This run uses the ASAP7 PDK with modified .lib files. The gates' delay, capacitance and power values were changed, so the results differ from those of the original ASAP7. The other PDK files (.lef, .gds, wire RC) are unchanged.

<file path="src/rtl/tick_gen.sv">
// Tick source for the seconds counter: run-mode prescaler plus setup-mode debounced
// push-button with auto-repeat. Define TICK_GEN_ACCEL_EN to shorten the repeat period after 8 repeats.
module tick_gen #(
    parameter int DIV        = 50_000_000,
    parameter int DEB_CYCLES = 500_000,
    parameter int REP_DELAY  = 25_000_000,
    parameter int REP_PERIOD = 5_000_000
) (
    input  logic clk,
    input  logic rst,
    input  logic display,
    input  logic btn,
    output logic tick,
    output logic btn_db
);

    localparam int PW   = $clog2(DIV);
    localparam int DW   = $clog2(DEB_CYCLES + 1);
    localparam int TMAX = (REP_DELAY > REP_PERIOD) ? REP_DELAY : REP_PERIOD;
    localparam int TW   = $clog2(TMAX);

    localparam logic [PW-1:0] PRESC_LAST  = PW'(DIV - 1);
    localparam logic [DW-1:0] DEB_LAST    = DW'(DEB_CYCLES - 1);
    localparam logic [TW-1:0] DELAY_LAST  = TW'(REP_DELAY - 1);
    localparam logic [TW-1:0] PERIOD_LAST = TW'(REP_PERIOD - 1);

    typedef enum logic [1:0] {
        R_IDLE   = 2'd0,
        R_DELAY  = 2'd1,
        R_REPEAT = 2'd2
    } rep_state_t;

    logic            s1_p0;
    logic            s2_p1;
    logic            db_prev;
    logic [DW-1:0]   deb_cnt;
    logic            display_q;
    logic [PW-1:0]   presc, presc_nxt;
    logic [TW-1:0]   timer, timer_nxt;
    logic [TW-1:0]   rep_last;
    rep_state_t      state, state_nxt;
    logic            tick_nxt;
    logic            mode_chg;
    logic            db_rise;

    assign mode_chg = (display != display_q);
    assign db_rise  = btn_db & ~db_prev;

`ifdef TICK_GEN_ACCEL_EN
    localparam logic [TW-1:0] FAST_LAST = TW'((REP_PERIOD >> 2) - 1);

    logic [3:0] accel_cnt, accel_nxt;

    function automatic logic [3:0] sat_inc4(input logic [3:0] v);
        return (v == 4'hF) ? v : v + 4'd1;
    endfunction

    assign rep_last = (accel_cnt >= 4'd8) ? FAST_LAST : PERIOD_LAST;
`else
    assign rep_last = PERIOD_LAST;
`endif

    // Stage p0/p1: two-flop synchronizer, then debounce on the p1 level
    always_ff @(posedge clk) begin
        if (rst) begin
            s1_p0   <= 1'b0;
            s2_p1   <= 1'b0;
            btn_db  <= 1'b0;
            db_prev <= 1'b0;
            deb_cnt <= '0;
        end else begin
            s1_p0   <= btn;
            s2_p1   <= s1_p0;
            db_prev <= btn_db;
            if (s2_p1 != btn_db) begin
                if (deb_cnt == DEB_LAST) begin
                    btn_db  <= s2_p1;
                    deb_cnt <= '0;
                end else begin
                    deb_cnt <= deb_cnt + 1'b1;
                end
            end else begin
                deb_cnt <= '0;
            end
        end
    end

    // Tick generation: prescaler in run mode, repeat FSM in setup mode
    always_comb begin
        state_nxt = state;
        timer_nxt = timer;
        presc_nxt = presc;
        tick_nxt  = 1'b0;
        if (mode_chg) begin
            // A mode change resets both tick sources and never ticks itself
            state_nxt = R_IDLE;
            timer_nxt = '0;
            presc_nxt = '0;
        end else if (!display) begin
            state_nxt = R_IDLE;
            timer_nxt = '0;
            if (presc == PRESC_LAST) begin
                presc_nxt = '0;
                tick_nxt  = 1'b1;
            end else begin
                presc_nxt = presc + 1'b1;
            end
        end else begin
            presc_nxt = '0;
            case (state)
                R_IDLE: begin
                    if (db_rise) begin
                        tick_nxt  = 1'b1;
                        timer_nxt = '0;
                        state_nxt = R_DELAY;
                    end
                end
                R_DELAY: begin
                    if (!btn_db) begin
                        state_nxt = R_IDLE;
                        timer_nxt = '0;
                    end else if (timer == DELAY_LAST) begin
                        tick_nxt  = 1'b1;
                        timer_nxt = '0;
                        state_nxt = R_REPEAT;
                    end else begin
                        timer_nxt = timer + 1'b1;
                    end
                end
                R_REPEAT: begin
                    if (!btn_db) begin
                        state_nxt = R_IDLE;
                        timer_nxt = '0;
                    end else if (timer == rep_last) begin
                        tick_nxt  = 1'b1;
                        timer_nxt = '0;
                    end else begin
                        timer_nxt = timer + 1'b1;
                    end
                end
                default: begin
                    state_nxt = R_IDLE;
                    timer_nxt = '0;
                end
            endcase
        end
    end

`ifdef TICK_GEN_ACCEL_EN
    always_comb begin
        accel_nxt = accel_cnt;
        if (mode_chg || state_nxt != R_REPEAT)
            accel_nxt = 4'd0;
        else if (state == R_REPEAT && tick_nxt)
            accel_nxt = sat_inc4(accel_cnt);
    end

    always_ff @(posedge clk) begin
        if (rst)
            accel_cnt <= 4'd0;
        else
            accel_cnt <= accel_nxt;
    end
`endif

    always_ff @(posedge clk) begin
        if (rst) begin
            state     <= R_IDLE;
            timer     <= '0;
            presc     <= '0;
            display_q <= 1'b0;
            tick      <= 1'b0;
        end else begin
            state     <= state_nxt;
            timer     <= timer_nxt;
            presc     <= presc_nxt;
            display_q <= display;
            tick      <= tick_nxt;
        end
    end

endmodule
</file>
<file path="config.mk">
export PLATFORM = asap7
export DESIGN_NAME = tick_gen
export DESIGN_NICKNAME = d
export VERILOG_FILES = /design/src/rtl/tick_gen.sv
export SDC_FILE = /design/constraint.sdc
export NUM_CORES = 1
export LEC_CHECK = 0
export BC_NLDM_LIB_FILES = /design/modified/asap7sc7p5t_AO_RVT_FF_nldm_211120.lib /design/modified/asap7sc7p5t_INVBUF_RVT_FF_nldm_220122.lib /design/modified/asap7sc7p5t_OA_RVT_FF_nldm_211120.lib /design/modified/asap7sc7p5t_SIMPLE_RVT_FF_nldm_211120.lib /design/modified/asap7sc7p5t_SEQ_RVT_FF_nldm_220123.lib
export BUFFER_PORTS_ARGS = -buffer_cell BUFx2_ASAP7_75t_R
export CORE_MARGIN = 1.2
export CORE_UTILIZATION = 45
export CORNER = BC
export CTS_CLUSTER_SIZE = 25
export DETAILED_ROUTE_END_ITERATION = 8
export GPL_ROUTABILITY_DRIVEN = 0
export GPL_TIMING_DRIVEN = 0
export SLEW_MARGIN = 20
export SYNTH_ARGS = -nofsm -noshare
export SYNTH_HDL_FRONTEND = slang
export SYNTH_SLANG_ARGS = --single-unit
</file>
<file path="constraint.sdc">
# times in ps, capacitances in fF
create_clock -name clk -period 450 [get_ports clk]
set_input_delay 45 -clock clk [delete_from_list [all_inputs] [get_ports clk]]
set_output_delay 45 -clock clk [all_outputs]
set_load 5 [all_outputs]
</file>
<file path="asap7_excerpts/config.mk">
# Some lines of asap7/config.mk
# The design's config.mk overrides what is set with ?=.
export DONT_USE_CELLS          = *x1p*_ASAP7* *xp*_ASAP7*
export DONT_USE_CELLS          += SDF* ICG*
export PLACE_DENSITY ?= 0.60
export MIN_ROUTING_LAYER       ?= M2
export MIN_CLK_ROUTING_LAYER   ?= M4
export MAX_ROUTING_LAYER       ?= M7
</file>
<file path="asap7_excerpts/tech.lef">
# Some lines of asap7/lef/asap7_tech_1x_201209.lef
LAYER M2
  TYPE ROUTING ;
  DIRECTION HORIZONTAL ;
  WIDTH 0.018 ;
  PITCH 0.045 0.036 ;
END M2
LAYER M3
  TYPE ROUTING ;
  DIRECTION VERTICAL ;
  PITCH 0.036 ;
  WIDTH 0.018 ;
END M3
LAYER M4
  TYPE ROUTING ;
  DIRECTION HORIZONTAL ;
  PITCH 0.048 ;
  WIDTH 0.024 ;
END M4
LAYER M5
  TYPE ROUTING ;
  DIRECTION VERTICAL ;
  PITCH 0.048 ;
  WIDTH 0.024 ;
END M5
LAYER M6
  TYPE ROUTING ;
  DIRECTION HORIZONTAL ;
  PITCH 0.064 ;
  WIDTH 0.032 ;
END M6
LAYER M7
  TYPE ROUTING ;
  DIRECTION VERTICAL ;
  PITCH 0.064 ;
  WIDTH 0.032 ;
  TYPE ROUTING ;
  DIRECTION VERTICAL ;
END M7
# Some lines of asap7/lef/asap7sc7p5t_28_R_1x_220121a.lef
SITE asap7sc7p5t
  CLASS CORE ;
  SIZE 0.054 BY 0.270 ;
END asap7sc7p5t
</file>
<file path="asap7_excerpts/setRC.tcl">
# Some lines of asap7/setRC.tcl
# Resistance in kohm and capacitance in fF, per um of wire. Final timing uses extracted values instead.
set_layer_rc -layer M2 -resistance 4.62311E-02 -capacitance 1.84542E-01
set_layer_rc -layer M3 -resistance 3.63251E-02 -capacitance 1.53955E-01
set_layer_rc -layer M4 -resistance 2.03083E-02 -capacitance 1.89434E-01
set_layer_rc -layer M5 -resistance 1.93005E-02 -capacitance 1.71593E-01
set_layer_rc -layer M6 -resistance 1.18619E-02 -capacitance 1.76146E-01
set_layer_rc -layer M7 -resistance 1.25311E-02 -capacitance 1.47030E-01
set_wire_rc -signal -resistance 3.23151E-02 -capacitance 1.73323E-01
set_wire_rc -clock -resistance 5.13971E-02 -capacitance 1.44549E-01
</file>
<file path="asap7_excerpts/modified/cells.lib">
/* modified .lib (not the original values) */
/* An excerpt, not the whole library; the values are the modified ones that the flow read. It holds,
   for a selection of cell families, the type with the most instances after synthesis (run 1). It
   also covers part of the worst setup path after synthesis (run 1). Delay tables are given for some
   arcs of that path, cut to the rows and columns near its slews and loads. Further tables are
   examples, with their first few index points only. Units and nominal conditions, the same in each
   file, are given once. Everything else is left out. */
/* /design/modified/asap7sc7p5t_AO_RVT_FF_nldm_211120.lib (modified) */
library (asap7sc7p5t_AO_RVT_FF_nldm_211120) {
  delay_model : table_lookup;
  capacitive_load_unit (1,ff);
  leakage_power_unit : "1pW";
  time_unit : "1ps";
  voltage_unit : "1V";
  nom_voltage : 0.77;
  lu_table_template (delay_template_7x7_x1) {
    variable_1 : input_net_transition;
    variable_2 : total_output_net_capacitance;
  }
  cell (AO21x1_ASAP7_75t_R) {
    area : 0.08748;
    leakage_power () {
      value : 127.123;
    }
    pin (Y) {
      direction : output;
      function : "(A1 * A2) + (B)";
      timing () {
        related_pin : "A1";
        timing_sense : positive_unate;
        timing_type : combinational;
        cell_rise (delay_template_7x7_x1) {
          index_1 ("5, 10");
          index_2 ("0.72, 1.44, 2.88");
          values ( \
            "16.2433, 19.2398, 24.607", \
            "17.3998, 20.4013, 25.7614" \
          );
        }
      }
    }
    pin (A1) {
      direction : input;
      capacitance : 0.446406;
      rise_capacitance : 0.446406;
      fall_capacitance : 0.44035;
    }
    pin (A2) {
      direction : input;
      capacitance : 0.456605;
      rise_capacitance : 0.456605;
      fall_capacitance : 0.456481;
    }
    pin (B) {
      direction : input;
      capacitance : 0.456813;
      rise_capacitance : 0.451309;
      fall_capacitance : 0.456813;
    }
  }
}
/* /design/modified/asap7sc7p5t_INVBUF_RVT_FF_nldm_220122.lib (modified) */
library (asap7sc7p5t_INVBUF_RVT_FF_nldm_211120) {
  lu_table_template (delay_template_7x7_x1) {
    variable_1 : input_net_transition;
    variable_2 : total_output_net_capacitance;
  }
  cell (BUFx2_ASAP7_75t_R) {
    area : 0.0729;
    leakage_power () {
      value : 82.6297;
    }
    pin (Y) {
      direction : output;
      function : "A";
      timing () {
        related_pin : "A";
        timing_sense : positive_unate;
        timing_type : combinational;
        cell_fall (delay_template_7x7_x1) {
          index_1 ("10, 20");
          index_2 ("1.44, 2.88, 5.76");
          values ( \
            "14.4317, 16.5553, 20.19", \
            "17.4323, 19.5642, 23.2016" \
          );
        }
      }
    }
    pin (A) {
      direction : input;
      capacitance : 0.444322;
      rise_capacitance : 0.444322;
      fall_capacitance : 0.444064;
    }
  }
  cell (INVx1_ASAP7_75t_R) {
    area : 0.04374;
    leakage_power () {
      value : 49.5766;
    }
    pin (Y) {
      direction : output;
      function : "!A";
      timing () {
        related_pin : "A";
        timing_sense : negative_unate;
        timing_type : combinational;
        cell_rise (delay_template_7x7_x1) {
          index_1 ("5, 10, 20");
          index_2 ("0.72, 1.44");
          values ( \
            "3.86104, 5.32916", \
            "4.9598, 6.57931", \
            "6.51475, 8.66595" \
          );
        }
      }
    }
    pin (A) {
      direction : input;
      capacitance : 0.464927;
      rise_capacitance : 0.464901;
      fall_capacitance : 0.464927;
    }
  }
}
/* /design/modified/asap7sc7p5t_OA_RVT_FF_nldm_211120.lib (modified) */
library (asap7sc7p5t_OA_RVT_FF_nldm_211120) {
  lu_table_template (delay_template_7x7_x1) {
    variable_1 : input_net_transition;
    variable_2 : total_output_net_capacitance;
  }
  power_lut_template (power_template_7x7_x1) {
    variable_1 : input_transition_time;
    variable_2 : total_output_net_capacitance;
  }
  cell (OAI21x1_ASAP7_75t_R) {
    area : 0.11664;
    leakage_power () {
      value : 87.9116;
    }
    pin (Y) {
      direction : output;
      function : "(!A1 * !A2) + (!B)";
      timing () {
        related_pin : "A1";
        timing_sense : negative_unate;
        timing_type : combinational;
        cell_rise (delay_template_7x7_x1) {
          index_1 ("5, 10, 20");
          index_2 ("0.72, 1.44, 2.88");
          values ( \
            "6.17552, 7.72743, 10.7301", \
            "7.39491, 8.92247, 11.9343", \
            "9.42994, 11.3193, 14.5456" \
          );
        }
      }
      internal_power () {
        related_pin : "B";
        when : "(!A1 * A2)";
        rise_power (power_template_7x7_x1) {
          index_1 ("5, 10");
          index_2 ("0.72, 1.44, 2.88");
          values ( \
            "0.390048, 0.39759, 0.40808", \
            "0.381012, 0.385563, 0.395179" \
          );
        }
      }
    }
    pin (A1) {
      direction : input;
      capacitance : 1.2516;
      rise_capacitance : 1.2516;
      fall_capacitance : 1.23717;
    }
    pin (A2) {
      direction : input;
      capacitance : 1.08971;
      rise_capacitance : 1.08839;
      fall_capacitance : 1.08971;
    }
    pin (B) {
      direction : input;
      capacitance : 1.39268;
      rise_capacitance : 1.39205;
      fall_capacitance : 1.39268;
    }
  }
}
/* /design/modified/asap7sc7p5t_SIMPLE_RVT_FF_nldm_211120.lib (modified) */
library (asap7sc7p5t_SIMPLE_RVT_FF_nldm_250407) {
  lu_table_template (delay_template_7x7) {
    variable_1 : input_net_transition;
    variable_2 : total_output_net_capacitance;
  }
  power_lut_template (power_template_7x7) {
    variable_1 : input_transition_time;
    variable_2 : total_output_net_capacitance;
  }
  cell (AND2x2_ASAP7_75t_R) {
    area : 0.08748;
    pin (Y) {
      direction : output;
      function : "(A * B)";
      timing () {
        related_pin : "B";
        timing_sense : positive_unate;
        timing_type : combinational;
        cell_rise (delay_template_7x7) {
          index_1 ("5, 10");
          index_2 ("1.44, 2.88");
          values ( \
            "10.9145, 12.798", \
            "12.0055, 13.8809" \
          );
        }
      }
    }
    pin (A) {
      direction : input;
      capacitance : 0.51463;
      rise_capacitance : 0.51463;
      fall_capacitance : 0.504355;
    }
    pin (B) {
      direction : input;
      capacitance : 0.52508;
      rise_capacitance : 0.524286;
      fall_capacitance : 0.52508;
    }
  }
  cell (AND3x1_ASAP7_75t_R) {
    area : 0.08748;
    cell_leakage_power : 99.3027;
    leakage_power () {
      value : 99.3027;
    }
    pin (Y) {
      direction : output;
      function : "(A * B * C)";
      internal_power () {
        related_pin : "C";
        rise_power (power_template_7x7) {
          index_1 ("5, 10, 20");
          index_2 ("0.72, 1.44, 2.88");
          values ( \
            "0.242624, 0.249213, 0.257163", \
            "0.235469, 0.241987, 0.249963", \
            "0.228832, 0.233096, 0.2402" \
          );
        }
      }
    }
    pin (A) {
      direction : input;
      capacitance : 0.594523;
      rise_capacitance : 0.593704;
      fall_capacitance : 0.594523;
    }
    pin (B) {
      direction : input;
      capacitance : 0.557327;
      rise_capacitance : 0.557327;
      fall_capacitance : 0.547161;
    }
    pin (C) {
      direction : input;
      capacitance : 0.587329;
      rise_capacitance : 0.587329;
      fall_capacitance : 0.576465;
    }
  }
  cell (NAND2x1_ASAP7_75t_R) {
    area : 0.08748;
    cell_leakage_power : 94.1994;
    leakage_power () {
      value : 94.1994;
    }
    pin (Y) {
      direction : output;
      function : "(!A) + (!B)";
      timing () {
        related_pin : "A";
        timing_sense : negative_unate;
        timing_type : combinational;
        cell_rise (delay_template_7x7) {
          index_1 ("5, 10");
          index_2 ("0.72, 1.44, 2.88");
          values ( \
            "11.3998, 14.3431, 20.0645", \
            "13.8092, 16.7701, 22.5304" \
          );
        }
      }
    }
    pin (A) {
      direction : input;
      capacitance : 0.992662;
      rise_capacitance : 0.992662;
      fall_capacitance : 0.961685;
    }
    pin (B) {
      direction : input;
      capacitance : 0.994106;
      rise_capacitance : 0.992625;
      fall_capacitance : 0.994106;
    }
  }
  cell (NOR2x1_ASAP7_75t_R) {
    area : 0.08748;
    cell_leakage_power : 44.4967;
    leakage_power () {
      value : 44.4967;
    }
    pin (Y) {
      direction : output;
      function : "(!A * !B)";
      timing () {
        related_pin : "A";
        timing_sense : negative_unate;
        timing_type : combinational;
        cell_rise (delay_template_7x7) {
          index_1 ("5, 10, 20");
          index_2 ("0.72, 1.44");
          values ( \
            "6.17799, 7.89804", \
            "7.28769, 9.06264", \
            "8.71734, 10.8336" \
          );
        }
      }
    }
    pin (A) {
      direction : input;
      capacitance : 0.784397;
      rise_capacitance : 0.75798;
      fall_capacitance : 0.784397;
    }
    pin (B) {
      direction : input;
      capacitance : 0.795017;
      rise_capacitance : 0.795017;
      fall_capacitance : 0.793606;
    }
  }
  cell (OR3x1_ASAP7_75t_R) {
    area : 0.08748;
    cell_leakage_power : 82.2716;
    leakage_power () {
      value : 82.2716;
    }
    pin (Y) {
      direction : output;
      function : "(A) + (B) + (C)";
      timing () {
        related_pin : "C";
        timing_sense : positive_unate;
        timing_type : combinational;
        cell_fall (delay_template_7x7) {
          index_1 ("10, 20");
          index_2 ("1.44, 2.88");
          values ( \
            "24.1265, 28.5551", \
            "25.8851, 30.3157" \
          );
        }
      }
    }
    pin (A) {
      direction : input;
      capacitance : 0.522956;
      rise_capacitance : 0.522956;
      fall_capacitance : 0.521974;
    }
    pin (B) {
      direction : input;
      capacitance : 0.49055;
      rise_capacitance : 0.481168;
      fall_capacitance : 0.49055;
    }
    pin (C) {
      direction : input;
      capacitance : 0.517014;
      rise_capacitance : 0.50653;
      fall_capacitance : 0.517014;
    }
  }
  cell (OR5x1_ASAP7_75t_R) {
    area : 0.11664;
    pin (Y) {
      direction : output;
      function : "(A) + (B) + (C) + (D) + (E)";
      timing () {
        related_pin : "D";
        timing_sense : positive_unate;
        timing_type : combinational;
        cell_fall (delay_template_7x7) {
          index_1 ("10, 20, 40");
          index_2 ("0.72, 1.44");
          values ( \
            "33.2268, 36.5304", \
            "34.9462, 38.2497", \
            "37.8478, 41.1814" \
          );
        }
      }
      timing () {
        related_pin : "E";
        timing_sense : positive_unate;
        timing_type : combinational;
        cell_fall (delay_template_7x7) {
          index_1 ("10, 20");
          index_2 ("0.72, 1.44, 2.88");
          values ( \
            "33.6377, 36.9315, 42.3005", \
            "35.1502, 38.4467, 43.8082" \
          );
        }
      }
    }
    pin (A) {
      direction : input;
      capacitance : 0.453872;
      rise_capacitance : 0.453872;
      fall_capacitance : 0.452349;
    }
    pin (B) {
      direction : input;
      capacitance : 0.417982;
      rise_capacitance : 0.408867;
      fall_capacitance : 0.417982;
    }
    pin (C) {
      direction : input;
      capacitance : 0.416379;
      rise_capacitance : 0.406822;
      fall_capacitance : 0.416379;
    }
    pin (D) {
      direction : input;
      capacitance : 0.416704;
      rise_capacitance : 0.406404;
      fall_capacitance : 0.416704;
    }
    pin (E) {
      direction : input;
      capacitance : 0.449319;
      rise_capacitance : 0.438363;
      fall_capacitance : 0.449319;
    }
  }
  cell (XOR2x2_ASAP7_75t_R) {
    area : 0.16038;
    cell_leakage_power : 141.948;
    leakage_power () {
      value : 141.948;
    }
    pin (Y) {
      direction : output;
      function : "(A * !B) + (!A * B)";
      timing () {
        related_pin : "B";
        timing_sense : non_unate;
        timing_type : combinational;
        cell_rise (delay_template_7x7) {
          index_1 ("10, 20");
          index_2 ("1.44, 2.88, 5.76");
          values ( \
            "22.599, 24.9358, 28.9133", \
            "25.2335, 27.5684, 31.5479" \
          );
        }
      }
    }
    pin (A) {
      direction : input;
      capacitance : 0.91616;
      rise_capacitance : 0.845221;
      fall_capacitance : 0.91616;
    }
    pin (B) {
      direction : input;
      capacitance : 0.995201;
      rise_capacitance : 0.995201;
      fall_capacitance : 0.989184;
    }
  }
}
/* /design/modified/asap7sc7p5t_SEQ_RVT_FF_nldm_220123.lib (modified) */
library (asap7sc7p5t_SEQ_RVT_FF_nldm_220123) {
  lu_table_template (delay_template_7x7) {
    variable_1 : input_net_transition;
    variable_2 : total_output_net_capacitance;
  }
  power_lut_template (passive_power_template_7x1) {
    variable_1 : input_transition_time;
  }
  cell (DFFHQNx1_ASAP7_75t_R) {
    area : 0.2916;
    leakage_power () {
      value : 165.768;
    }
    pin (QN) {
      direction : output;
      function : "IQN";
      timing () {
        related_pin : "CLK";
        timing_sense : non_unate;
        timing_type : rising_edge;
        cell_fall (delay_template_7x7) {
          index_1 ("5, 10");
          index_2 ("0.72, 1.44, 2.88");
          values ( \
            "30.9322, 34.3574, 39.9029", \
            "32.3962, 35.8244, 41.3712" \
          );
        }
      }
    }
    pin (CLK) {
      direction : input;
      capacitance : 0.51157;
      rise_capacitance : 0.5071;
      fall_capacitance : 0.51157;
      internal_power () {
        when : "(!D * !QN)";
        fall_power (passive_power_template_7x1) {
          index_1 ("5, 10, 20");
          values ( \
            "0.47446, 0.47063, 0.467221" \
          );
        }
      }
    }
    pin (D) {
      direction : input;
      capacitance : 0.608923;
      rise_capacitance : 0.608923;
      fall_capacitance : 0.606871;
    }
    ff (IQN,IQNN) {
      clocked_on : "CLK";
      next_state : "!D";
    }
  }
}
</file>
Results with the modified .lib:
### Word level (Yosys, flattened, before mapping)

Index checks and enable logic that the tools add are counted.

* register bits after elaboration: 78
* bits in latches: 0
* RAM bits: 0
* bits in read-only memories: 0
* output and inout bits: 2
* word-level logic and storage cells: 54
* memories kept: 0

* add/subtract/negate cells: 3
* multiply operators: 0
* divide/modulo/power cells: 0
* magnitude comparators: 0
* eq/ne operators: 11
* shifts and indexed selects: 0
* multiplexer cells: 19
* bitwise operators: 4
* reduce and logical (&&, ||, !) cells: 7

Operators with widths (number)
* $mux W25: 5
* $pmux W25 S3: 1
* $add A26 B1 Y26 const B: 1
* $eq A26 B26 Y1 const B: 1
* $add A25 B1 Y25 const B: 1
* $eq A25 B23 Y1 const B: 1
* $eq A25 B25 Y1 const B: 1
* $add A19 B1 Y19 const B: 1
* $eq A19 B19 Y1 const B: 1
* $mux W2: 4
* $mux W1: 7
* $pmux W2 S3: 1
* $reduce_or A3 Y1: 2
* $ne A2 B2 Y1 const B: 2
* $reduce_or A4 Y1: 1
* $ne A3 B3 Y1 const B: 1
* $not A1 Y1: 3
* $pmux W1 S3: 1
* $reduce_and A3 Y1: 1
* $eq A2 B1 Y1 const B: 1
* $eq A2 B2 Y1 const B: 1
* $logic_not A2 Y1: 1
* $ne A1 B1 Y1: 2
* $reduce_and A2 Y1: 1
* other kinds (2): 2

### Depth between registers and ports, before layout

Gate-level depths: netlist (run 1).

* depth in word-level cells: 5
* depth in mapped cells: 8
* gate-level depth less buffers: 5

### Least setup slack after synthesis (run 1)

Ideal clock, no wire load.

* kind: flip-flop to flip-flop
* start: register deb_cnt[3]
* end: register deb_cnt[14]
* library setup time: 14.3 ps
* arrival time: 202.0 ps
* required time: 435.7 ps
* setup slack: 233.7 ps
* stages on the path, launching flop included: 8
* buffers on the path: 2
* period minus slack after synthesis: 216.3 ps
* cells stage by stage: DFFHQNx1 > OR5x1 > BUFx2 > OR5x1 > BUFx2 > OR3x1 > XOR2x2 > AND2x2

* word-level cells in the longest chain between the ends: 2
* elaborated cells between the ends (all ways): 3

RTL lines
* from (decl): RTL line 36 `logic [DW-1:0] deb_cnt;`
* from (signal assigned): RTL line 80 `deb_cnt <= deb_cnt + 1'b1;`
* parallel branches: the longest is 2 deep, another holds $add A19 B1 Y19

Parallel ways; which one is timed is not known.
A chain may end at the register's enable or synchronous reset.

### Final worst setup path (run 1)

* start: register timer[0]
* end: register timer[10]

* word-level cells in the longest chain between the ends: 4
* elaborated cells between the ends (all ways): 8

RTL lines
* from (decl): RTL line 39 `logic [TW-1:0] timer, timer_nxt;`
* from (signal assigned): RTL line 175 `timer <= timer_nxt;`
* $add A25 B1 Y25 (tied with other cells): RTL line 127, 138
* $mux W25 (on tied branches): RTL line 134, 122
* $mux W25 (on tied branches): RTL line 131, 119
* $pmux W25 S3 (*): RTL line 110 `case (state)`

Every way passes the cells marked *; elsewhere a longest branch is shown, timed or not.

### Cells and area after synthesis (run 1), for the excerpt's cell types

Instances and area
* DFFHQNx1: number 78, area of all instances 22.745 µm²
* AND3x1: number 52, area of all instances 4.549 µm²
* NAND2x1: number 30, area of all instances 2.624 µm²
* OAI21x1: number 28, area of all instances 3.266 µm²
* OR3x1: number 26, area of all instances 2.274 µm²
* INVx1: number 21, area of all instances 0.919 µm²
* BUFx2: number 17, area of all instances 1.239 µm²
* OR5x1: number 11, area of all instances 1.283 µm²
* AND2x2: number 11, area of all instances 0.962 µm²
* NOR2x1: number 11, area of all instances 0.962 µm²
* XOR2x2: number 9, area of all instances 1.443 µm²
* AO21x1: number 3, area of all instances 0.262 µm²
* other types (16): number 91, area of all instances 9.958 µm²
* total: number 388, area of all instances 52.488 µm²

### Worst setup path after synthesis (run 1), arc by arc

Ideal clock, no wire load.

* kind: flip-flop to flip-flop
* clock arrival at the launching flip-flop: 0.0 ps

Arc by arc
* DFFHQNx1: pins CLK to QN, edge in and out rise to fall, input slew 0.0 ps, output load 2.65 fF, arc delay 37.5 ps, output arrival 37.5 ps
* OR5x1: pins D to Y, edge in and out fall to fall, input slew 22.6 ps, output load 0.44 fF, arc delay 34.1 ps, output arrival 71.6 ps
* BUFx2: pins A to Y, edge in and out fall to fall, input slew 10.3 ps, output load 3.98 fF, arc delay 18.0 ps, output arrival 89.6 ps
* OR5x1: pins E to Y, edge in and out fall to fall, input slew 12.5 ps, output load 0.44 fF, arc delay 32.8 ps, output arrival 122.4 ps
* BUFx2: pins A to Y, edge in and out fall to fall, input slew 10.3 ps, output load 3.99 fF, arc delay 18.0 ps, output arrival 140.4 ps
* OR3x1: pins C to Y, edge in and out fall to fall, input slew 12.6 ps, output load 2.63 fF, arc delay 28.2 ps, output arrival 168.7 ps
* XOR2x2: pins B to Y, edge in and out fall to rise, input slew 18.6 ps, output load 0.52 fF, arc delay 23.4 ps, output arrival 192.0 ps
* AND2x2: pins B to Y, edge in and out rise to rise, input slew 5.8 ps, output load 0.61 fF, arc delay 10.0 ps, output arrival 202.0 ps

* arrival time: 202.0 ps
* required time: 435.7 ps
* setup slack: 233.7 ps

Results with the modified .lib:
==> results of run 1 <==
==> routing by layer <==
metal / GRT usage / up-vias / wire length (um)
M7: 0 / - / 0
M6: 0 / 0 / 0
M5: 0.02420 / 0 / 19
M4: 0.01635 / 17 / 36
M3: 0.1024 / 93 / 367
M2: 0.1543 / 1875 / 400
M1: - / 1418 / -
==> logic make-up after synthesis <==
logic type,after synthesis,synth area share
buffers and inverters,43,0.05056
and+or+nand+nor,198,0.3544
AOI/OAI and AO/OA,54,0.1158
xor gates and xnor gates,15,0.04583
DFF,78,0.4333
==> layout by cell type (no fill, tap or decap), drive strengths merged, types with 6 or more instances in the layout <==
cell type	synthesis	final
NOR2	11	11
DFFHQN	78	78
NAND2	30	30
XOR2	9	9
INV	21	23
OAI21	28	28
AND4	17	17
OA21	12	12
XNOR2	6	6
OR3	29	29
AND3	52	52
OR4	18	18
AND2	11	11
BUF	22	40
OR2	13	13
OR5	11	11
OA211	8	8
==> through the flow <==
step	hold WS [ps]	setup slack [ps]
after CTS	5.831	221.3
final	7.419	219.9
after global routing	4.417	210.4
after detailed placement	30.48	218.5
after global placement	29.60	219.0
after floorplan	29.15	233.7
==> cell type report <==
type / count / area share
Buffer: 22 / 0.02991
Clock buffer: 13 / 0.04098
Clock inverter: 3 / 0.008547
Inverter: 21 / 0.01584
Multi-Input combinational cell: 267 / 0.4671
Sequential cell: 78 / 0.3922
Tap cell: 78 / 0.03922
Timing Repair Buffer: 5 / 0.006285
==> registers in the layout (all words and copies together) (netlist names) <==
signal,count
deb_cnt,19
db_prev,1
s2_p1,1
state,2
tick,1
display_q,1
presc,26
s1_p0,1
btn_db,1
timer,25
==> worst paths after layout <==
path	from	endpoint	slack, ps	cells after the start
max	timer[0]	timer[10]	220	7
min	rst	s2_p1	7	2
max reg2reg	timer[0]	timer[10]	220	7
min reg2reg	s1_p0	s2_p1	29	1
==> power groups by stage <==
stage	Clock (W)	Sequential (W)	Combinational [W]
after floorplan	0	0.000176	0.00000599
after global placement	0	0.000177	0.00000761
after detailed placement	0	0.000177	0.00000766
after CTS	0.000194	0.000170	0.00000767
after global routing	0.000201	0.000170	0.00000818
final	0.000190	0.000170	0.00000759
==> worst max-delay path, stage by stage (launching register included) <==
cell and delay (ps):
DFFHQNx1_ASAP7_75t_R 47, OR4x1_ASAP7_75t_R 41, OR3x1_ASAP7_75t_R 34, OR3x1_ASAP7_75t_R 23, BUFx2_ASAP7_75t_R 20, BUFx3_ASAP7_75t_R 23, NAND2x1_ASAP7_75t_R 15, AND4x1_ASAP7_75t_R 17
==> impl_metrics.json, run 1 <==
{
  "outcome": "finished, final reports clean",
  "max_cap_viol_count": 0,
  "fin_setup_tns_ps": 0,
  "synth_top_cells_by_count": "DFFHQNx1_ASAP7_75t_R, AND3x1_ASAP7_75t_R, NAND2x1_ASAP7_75t_R, OAI21x1_ASAP7_75t_R, OR3x1_ASAP7_75t_R",
  "netlist.area_leader.share": 0.4333,
  "synth_top_cell_by_area": "DFFHQNx1_ASAP7_75t_R",
  "num-nets-final": 408,
  "finalClockSkew_ps": 2.777,
  "post-layout-total-power_w": 0.0003674,
  "floorplan.initialDensity": 0.4639,
  "switching_power_w": 0.00009942,
  "worst_setup_path_start_kind": "register",
  "crit_type": "register to register",
  "slew_viol_final": 0,
  "setup_repair_after_global_routing_missed_its_margin": "false",
  "synth_top_flop_cell": "DFFHQNx1_ASAP7_75t_R",
  "tritoncts.num_buffers": 9,
  "min_period_over_period": 0.5113,
  "routed_wire_length_per_instance_um": 1.690,
  "placed_cells": 471,
  "synthesis.area_um2": 52.49,
  "avgSynthCellArea_um2": 0.1353,
  "multi_input_area_um2": 27.09,
  "ctsResizeCount": 0,
  "max-slew-margin-rel": 0.8795,
  "ff_latch_area_um2": 22.74,
  "ctsHtreeMaxLevel": 3,
  "clk_transition_reported_paths_ps": 17,
  "layout_min_cycle_time_ps": 230.1,
  "max-vdd-ir-drop_mv": 3.063,
  "numClockSinks": 78,
  "synth.net_count": 392,
  "post-dp-hpwl_um": 575.7,
  "diodes": 0,
  "detail_route.iter0.violations": 80,
  "cts_max_path_buffers": 2,
  "area_enclosed_by_the_die_boundary_um2": 174.2,
  "core-area_um2": 113.2,
  "required_ps": 487,
  "syn2layout_area_growth_pct": 10.50,
  "fin_area_um2": 58.00,
  "clock_latency_reported_for_the_late_side_of_the_worst_skew_pair_ps": 44,
  "cells_taking_the_most_area_after_synthesis": "DFFHQNx1_ASAP7_75t_R, AND3x1_ASAP7_75t_R, OAI21x1_ASAP7_75t_R, NAND2x1_ASAP7_75t_R, OR3x1_ASAP7_75t_R",
  "power.sequential.fraction": 0.463,
  "timing_worst_slew_pin_value_ps": 38.55,
  "n_fill_cell": 574,
  "top_level_port_count": 6,
  "postCtsSetupRepairBufs": 0,
  "finalSetupViolCount": 0,
  "postSynth.asyncResetShare": 0,
  "grt_pass1_wl_um": 1397,
  "end_kind": "register",
  "die-height_um": 13.20,
  "cellPowerDensity_nw_per_um2": 6335,
  "power.share.switching": 0.2706,
  "share_of_power_burned_in_the_clock_network": 0.516,
  "fp.dieW_um": 13.20,
  "drt-total-wl_um": 823,
  "core.rowCount": 39,
  "hold_viol": 0,
  "synth.most_common_cell": "DFFHQNx1_ASAP7_75t_R",
  "hold_class": "primary input to register",
  "synthDistinctLibCells": 28,
  "clk_root_buffer_cell": "BUFx4_ASAP7_75t_R",
  "port_buffers": 5,
  "layout-drive-gt1-share": 0.2665,
  "cts_tree": "built",
  "globalRouteTotalUtil": 0.06028,
  "synth_cells": 388,
  "post-route-drc-count": 0,
  "first_global_vias": 3132,
  "internal-power_w": 0.0002680,
  "combPwrFrac": 0.021,
  "firstDrtPassIters": 4,
  "grt-ovfl-total": 0,
  "via_count": 3403,
  "p_leak_nw": 41.06,
  "finish.utilization": 0.5126,
  "drt-vias-per-instance": 6.988,
  "maxClockFrequency_ghz": 4.346,
  "drt.antenna.violating_nets": 0,
  "crit_fanout": 10,
  "synth.yosys.seq_area_share": 0.4333,
  "ys_ff_latch": 78,
  "timing.critical_path.arrival_ps": 267,
  "final-instance-count-excl-fill": 487,
  "hold_buffers": 0,
  "place_area_um2": 55.13,
  "largest_net_degree_at_the_start_of_global_routing": 14,
  "synth-warning-count": 1
}
Note: power is estimated with default switching activity, not from simulation.
==> run 2, diff against run 1 <==
==> constraint.sdc (replaced) <==
# times in ps, capacitances in fF
create_clock -name clk -period 218 [get_ports clk]
set_input_delay 21.8 -clock clk [delete_from_list [all_inputs] [get_ports clk]]
set_output_delay 21.8 -clock clk [all_outputs]
set_load 5 [all_outputs]
Results with the modified .lib:
==> run 2 against run 1 <==
Compared with the run above: power rose by 110%; flip-flop and latch count unchanged; fmax up 8.5%; non-clock buffer count grew 27; sequential power up 110%; wire length up 2.3%; register-to-register slack got worse by 210 ps; worst setup slack got worse by 210 ps; sequential share of layout area decreased by 1.5 points; combinational power increased by 140%.
==> impl_metrics.json, run 2 (same netlist as run 1, synthesis figures left out) <==
{
  "outcome": "finished, final reports clean",
  "timing_worst_slew_pin_value_ps": 38.75,
  "port_buffers": 5,
  "holdWs_ps": 6.265,
  "cp_slowest_stage_delay_ps": 37,
  "crit_chain": "BUFx6f -> OR4x2 -> OR3x1 -> OR3x1 -> BUFx2 -> XOR2x2 -> AND2x2",
  "internal-power_w": 0.0005548,
  "power.sequential.fraction": 0.460,
  "drt.antenna.violating_nets": 0,
  "share_of_power_burned_in_the_clock_network": 0.516,
  "area_enclosed_by_the_die_boundary_um2": 174.2,
  "required_ps": 256,
  "num-nets-final": 435,
  "n_fill_cell": 589,
  "most_common_cell_after_layout_fill_and_taps_aside": "DFFHQNx1_ASAP7_75t_R",
  "crit_type": "register to register",
  "multi_input_area_um2": 27.12,
  "die-height_um": 13.20,
  "hold_class": "primary input to register",
  "core.rowCount": 39,
  "top_level_port_count": 6,
  "floorplan.initialDensity": 0.4639,
  "final-instance-count-excl-fill": 514,
  "clk_root_buffer_cell": "BUFx4_ASAP7_75t_R",
  "placed_cells": 471,
  "maxClockFrequency_ghz": 4.714,
  "via_count": 3546,
  "timing.critical_path.arrival_ps": 250,
  "min_period_over_period": 0.9732,
  "globalRouteTotalUtil": 0.06110,
  "p_leak_nw": 44.49,
  "fp.dieW_um": 13.20,
  "core-area_um2": 113.2,
  "drt-vias-per-instance": 6.899,
  "firstDrtPassIters": 4,
  "routed_wire_length_per_instance_um": 1.638,
  "layout_min_cycle_time_ps": 212.1,
  "post-dp-hpwl_um": 575.7,
  "post-layout-total-power_w": 0.0007630,
  "power.share.switching": 0.2728,
  "diodes": 0,
  "post-route-drc-count": 0,
  "pre_cts_setup_slack_ps": -13.49,
  "numClockSinks": 78,
  "max_cap_viol_count": 0,
  "ff_latch_area_um2": 22.74,
  "grt_pass1_wl_um": 1414,
  "cellPowerDensity_nw_per_um2": 12650,
  "max-slew-margin-rel": 0.8789,
  "first_global_vias": 3193,
  "finalClockSkew_ps": 2.913,
  "most_flop_heavy_register": "presc",
  "clk_transition_reported_paths_ps": 18,
  "slew_viol_final": 0,
  "clock_latency_reported_for_the_late_side_of_the_worst_skew_pair_ps": 45,
  "max-vdd-ir-drop_mv": 6.337,
  "layout_common_cells": "DFFHQNx1_ASAP7_75t_R, AND3x1_ASAP7_75t_R, NAND2x1_ASAP7_75t_R",
  "largest_register_ff_count": 26,
  "worst_setup_path_start_kind": "register",
  "switching_power_w": 0.0002081,
  "timing.critical_path.mode_cell": "OR3x1_ASAP7_75t_R",
  "grt-ovfl-total": 0,
  "syn2layout_area_growth_pct": 14.94,
  "finalSetupViolCount": 0,
  "timing.critical_path.slowest_stage_cell": "OR4x2_ASAP7_75t_R",
  "crit_fanout": 9,
  "largest_net_degree_at_the_start_of_global_routing": 14,
  "combPwrFrac": 0.024,
  "postLayoutSetupSlackWorst_ps": 5.850,
  "hold_viol": 0,
  "critical-path-top-delay-family": "simple AND/OR/NAND/NOR gates",
  "detail_route.iter0.violations": 89,
  "biggestRegsByFlops": "presc x26, timer x25, deb_cnt x19",
  "cts_tree": "built",
  "tritoncts.num_buffers": 9,
  "cts_max_path_buffers": 2,
  "path_buf_inv": 2,
  "drt-total-wl_um": 842,
  "layout-drive-gt1-share": 0.3165,
  "ctsHtreeMaxLevel": 3,
  "end_kind": "register",
  "setup_repair_after_global_routing_missed_its_margin": "false"
}
==> run 2: changes by cell type in the layout (fill, tap and decap cells not counted) <==
| cell | previous run | this run |
|---|---|---|
| BUFx2_ASAP7_75t_R | 22 | 28 |
| BUFx4f_ASAP7_75t_R | 0 | 1 |
| BUFx3_ASAP7_75t_R | 4 | 24 |
| OR4x1_ASAP7_75t_R | 15 | 14 |
| OR3x1_ASAP7_75t_R | 26 | 25 |
| OR4x2_ASAP7_75t_R | 3 | 4 |
| OR3x2_ASAP7_75t_R | 0 | 1 |
==> run 2: per-stage QoR <==
| stage | cell area, um^2 | utilization | setup TNS, ps |
|---|---|---|---|
| after floorplan | 52.49 | - | 0 |
| after global placement | 55.13 | 0.4872 | -95.56 |
| after detailed placement | 55.13 | 0.4872 | -107.2 |
| after CTS | 58.95 | 0.5209 | 0 |
| after global routing | 60.33 | 0.5332 | 0 |
| final | 60.33 | 0.5332 | 0 |
==> run 2: worst reg2reg max path, stage delays in order (launching register included) <==
cell and delay (ps):
DFFHQNx1_ASAP7_75t_R 36, BUFx6f_ASAP7_75t_R 15, OR4x2_ASAP7_75t_R 37, OR3x1_ASAP7_75t_R 36, OR3x1_ASAP7_75t_R 25, BUFx2_ASAP7_75t_R 22, XOR2x2_ASAP7_75t_R 26, AND2x2_ASAP7_75t_R 10
==> run 2: power groups by stage <==
stage               Combinational, W  Sequential (W)  Clock (W)
CTS                        0.0000180        0.000351   0.000400
detailed placement         0.0000158        0.000364          0
global route               0.0000197        0.000350   0.000415
floorplan                  0.0000123        0.000364          0
global placement           0.0000157        0.000364          0
finish                     0.0000183        0.000351   0.000394
==> run 2: worst paths after layout <==
path,slack (ps),startpoint,endpoint,cells after the start
setup reg to reg,6,presc[0],presc[20],7
setup / recovery,6,presc[0],presc[20],7
hold reg to reg,29,s1_p0,s2_p1,1
hold / removal,6,btn,s1_p0,4
==> run 2: timing repair <==
| action | in CTS | in global routing |
|---|---|---|
| pin swaps | 1 | 5 |
| hold endpoints to repair | 5 | 0 |
| hold buffers | 7 | 0 |
| endpoints found under the setup margin | 14 | 10 |
| setup buffers | 5 | 15 |
| resized for setup | 0 | 4 |
==> run 2: cell type report <==
type                            instances  share of cell area
Buffer                                 22             0.02948
Clock buffer                           13             0.03939
Clock inverter                          3            0.008217
Inverter                               21             0.01522
Multi-Input combinational cell        267              0.4495
Sequential cell                        78              0.3770
Tap cell                               78             0.03770
Timing Repair Buffer                   32             0.04350
==> run 2: metal layers <==
metal | wire length [um] | GRT usage | part of all wire | up-vias
M7 | 0 | 0 | 0 | -
M6 | 0 | 0 | 0 | 0
M5 | 19 | 0.02420 | 0.023 | 0
M4 | 44 | 0.01680 | 0.052 | 18
M3 | 382 | 0.1055 | 0.45 | 113
M2 | 396 | 0.1545 | 0.47 | 1943
M1 | - | - | - | 1472
==> run 3, diff against run 2 <==
--- a/config.mk
+++ b/config.mk
@@ -5,6 +5,7 @@
 export SDC_FILE = /design/constraint.sdc
 export NUM_CORES = 1
 export LEC_CHECK = 0
+export ABC_AREA = 1
 export BC_NLDM_LIB_FILES = /design/modified/asap7sc7p5t_AO_RVT_FF_nldm_211120.lib /design/modified/asap7sc7p5t_INVBUF_RVT_FF_nldm_220122.lib /design/modified/asap7sc7p5t_OA_RVT_FF_nldm_211120.lib /design/modified/asap7sc7p5t_SIMPLE_RVT_FF_nldm_211120.lib /design/modified/asap7sc7p5t_SEQ_RVT_FF_nldm_220123.lib
 export BUFFER_PORTS_ARGS = -buffer_cell BUFx2_ASAP7_75t_R
 export CORE_MARGIN = 1.2
Results with the modified .lib:
==> run 3 against run 2 <==
Compared with the run above: highest routed layer unchanged; fmax grew 20%; combinational power grew 47%; synthesized cell count grew 37%; non-clock buffer count shrank 35; register-to-register slack gained 36 ps; critical path type unchanged; utilization shrank 2.8 points; largest cell class unchanged; sequential share of layout area shrank 5.1 points.
==> impl_metrics.json, run 3 <==
{
  "hold_class": "primary input to register",
  "first_global_vias": 3819,
  "core-area_um2": 137.9,
  "layout-drive-gt1-share": 0.2571,
  "numClockSinks": 78,
  "final-instance-count-excl-fill": 646,
  "placed_cells": 623,
  "holdPathStages": 4,
  "largest_register_ff_count": 26,
  "fp.dieW_um": 14.33,
  "synth-warning-count": 1,
  "synth.net_count": 537,
  "tritoncts.num_buffers": 9,
  "worst_setup_path_endpoint": "timer[13]",
  "layout_min_cycle_time_ps": 176.3,
  "wl_m2_um": 420,
  "min_period_over_period": 0.8088,
  "synthDistinctLibCells": 26,
  "max_cap_viol_count": 0,
  "synth_cells": 533,
  "synth.yosys.seq_area_share": 0.3549,
  "ff_latch_area_um2": 22.74,
  "min_from": "display",
  "clock_latency_reported_for_the_late_side_of_the_worst_skew_pair_ps": 44,
  "port_buffers": 4,
  "post-route-drc-count": 0,
  "area_enclosed_by_the_die_boundary_um2": 205.5,
  "setup.reg_to_reg.worst_slack_ps": 42,
  "crit_chain": "INVx2 -> NOR2x2 -> AND2x2 -> INVx1 -> NOR2x1 -> INVx1 -> NOR2x1 -> INVx1 -> NOR2x1 -> OAI21x1 -> OAI21x1 -> BUFx12f -> NOR2x2",
  "multi_input_area_um2": 35.40,
  "cts_tree": "built",
  "most_common_cell_after_layout_fill_and_taps_aside": "INVx1_ASAP7_75t_R",
  "diodes": 0,
  "biggestRegsByFlops": "presc x26, timer x25, deb_cnt x19",
  "postSynth.asyncResetShare": 0,
  "required_ps": 255,
  "firstDrtPassIters": 3,
  "netlist.area_leader.share": 0.3549,
  "cp-startpoint": "timer[10]",
  "postLayoutSetupSlackWorst_ps": 41.69,
  "floorplan.initialDensity": 0.4647,
  "synth_top_cell_by_area": "DFFHQNx1_ASAP7_75t_R",
  "finalClockSkew_ps": 2.689,
  "drt-vias-per-instance": 6.062,
  "post-dp-hpwl_um": 728.7,
  "crit_type": "register to register",
  "timing.critical_path.arrival_ps": 213,
  "finalSetupViolCount": 0,
  "p_leak_nw": 50.36,
  "crit-reg2reg-launch": "timer[10]",
  "ctsHtreeMaxLevel": 3,
  "clk_transition_reported_paths_ps": 18,
  "n_fill_cell": 727,
  "cp_slowest_stage_delay_ps": 47,
  "clk_root_buffer_cell": "BUFx4_ASAP7_75t_R",
  "m4WireLength_um": 40,
  "crit_fanout": 10,
  "maxClockFrequency_ghz": 5.672,
  "timing.critical_path.slowest_stage_cell": "DFFHQNx1_ASAP7_75t_R",
  "finish.utilization": 0.5055,
  "hold_buffers": 6,
  "path_buf_inv": 5,
  "fin_setup_tns_ps": 0,
  "timing_worst_slew_pin_value_ps": 50.52,
  "grt_pass1_wl_um": 1651,
  "most_flop_heavy_register": "presc",
  "globalRouteTotalUtil": 0.06004,
  "layout_common_cells": "INVx1_ASAP7_75t_R, NOR2x1_ASAP7_75t_R, DFFHQNx1_ASAP7_75t_R",
  "pre_cts_setup_slack_ps": 41.27,
  "end_kind": "register",
  "synth.most_common_cell": "INVx1_ASAP7_75t_R",
  "syn2layout_area_growth_pct": 8.780,
  "num-nets-final": 559,
  "slew_viol_final": 0,
  "max-vdd-ir-drop_mv": 3.542,
  "cellPowerDensity_nw_per_um2": 10520,
  "outcome": "finished, final reports clean",
  "via_count": 3916,
  "core.rowCount": 43,
  "ctsResizeCount": 0,
  "drt-total-wl_um": 956,
  "cts_max_path_buffers": 2,
  "synth_top_flop_cell": "DFFHQNx1_ASAP7_75t_R",
  "setup_repair_after_global_routing_missed_its_margin": "false",
  "holdWs_ps": 3.089,
  "postCtsSetupRepairBufs": 0,
  "synth_top_cells_by_count": "INVx1_ASAP7_75t_R, NOR2x1_ASAP7_75t_R, DFFHQNx1_ASAP7_75t_R, AND3x1_ASAP7_75t_R, AND2x2_ASAP7_75t_R",
  "detail_route.iter0.violations": 83,
  "die-height_um": 14.33,
  "max-slew-margin-rel": 0.8421,
  "critical-path-top-delay-family": "flip-flops",
  "ys_ff_latch": 78,
  "synthesis.area_um2": 64.09,
  "ff2ff_path_depth": 13,
  "hold_viol": 0,
  "worst_setup_path_start_kind": "register",
  "grt-ovfl-total": 0,
  "top_level_port_count": 6,
  "avgSynthCellArea_um2": 0.1203,
  "drt.antenna.violating_nets": 0,
  "largest_net_degree_at_the_start_of_global_routing": 14,
  "timing.rr.end": "timer[13]",
  "path_depth": 13,
  "cells_taking_the_most_area_after_synthesis": "DFFHQNx1_ASAP7_75t_R, NOR2x1_ASAP7_75t_R, AND3x1_ASAP7_75t_R, INVx1_ASAP7_75t_R, XOR2x2_ASAP7_75t_R",
  "wl_m3_um": 474,
  "routed_wire_length_per_instance_um": 1.480
}
-- run 3: cell types whose count changed after synthesis, sizes merged, moves of 18 or more --
cell,previous run,this run
INV,21,107
OR4,18,0
AND2,11,41
NAND2,30,10
AND3,52,75
OR3,29,0
NOR2,11,109
-- run 3: routing by layer --
metal	vias up	GRT usage	part of all wire
M5	0	0.02175	0.021
M6	0	0	0
M2	2090	0.1329	0.44
M1	1711	-	-
M4	16	0.01364	0.042
M7	-	0	0
M3	99	0.1232	0.50
-- run 3: worst min path at each step --
stage                     slack, ps   endpoint
after global routing              1  display_q
after global placement           30      s2_p1
after detailed placement         30      s2_p1
after floorplan                  21      s1_p0
final                             3  display_q
after CTS                       0.4     btn_db
-- run 3: worst min-delay path, stage by stage --
cell and delay, ps:
BUFx2_ASAP7_75t_R 10, BUFx2_ASAP7_75t_R 14, INVx1_ASAP7_75t_R 7, NOR2x1_ASAP7_75t_R 6
-- run 3: layout make-up --
| cell class | instances | share of cell area |
|---|---|---|
| multi-input cells | 340 | 0.5077 |
| flip-flops and latches | 78 | 0.3262 |
| inverters | 107 | 0.06880 |
| well taps | 86 | 0.03597 |
| clock buffers | 12 | 0.02781 |
| plain buffers | 8 | 0.01652 |
| repair buffers | 11 | 0.01150 |
| clock inverters | 4 | 0.005437 |
-- run 3: logic make-up (layout without fill, tap and decap cells) --
| kind of cell | after synthesis | after routing | synth area share |
|---|---|---|---|
| AOI/OAI and AO/OA | 46 | 46 | 0.07689 |
| xor gates and xnor gates | 24 | 24 | 0.06005 |
| buffers and inverters | 115 | 142 | 0.09281 |
| DFF | 78 | 78 | 0.3549 |
| and+or+nand+nor | 270 | 270 | 0.4154 |
-- run 3: power by group --
part	switching [W]	total [W]	internal (W)
registers	0.00000125	0.000351	0.000350
clock network	0.000195	0.000355	0.000160
logic	0.0000174	0.0000269	0.00000944
-- run 3: through the flow --
stage	total power, W	area (um^2)
after global placement	0.0003899	66.89
after global routing	0.0007599	69.72
after floorplan	0.0003861	64.09
after detailed placement	0.0003901	66.89
after CTS	0.0007419	69.65
final	0.0007335	69.72
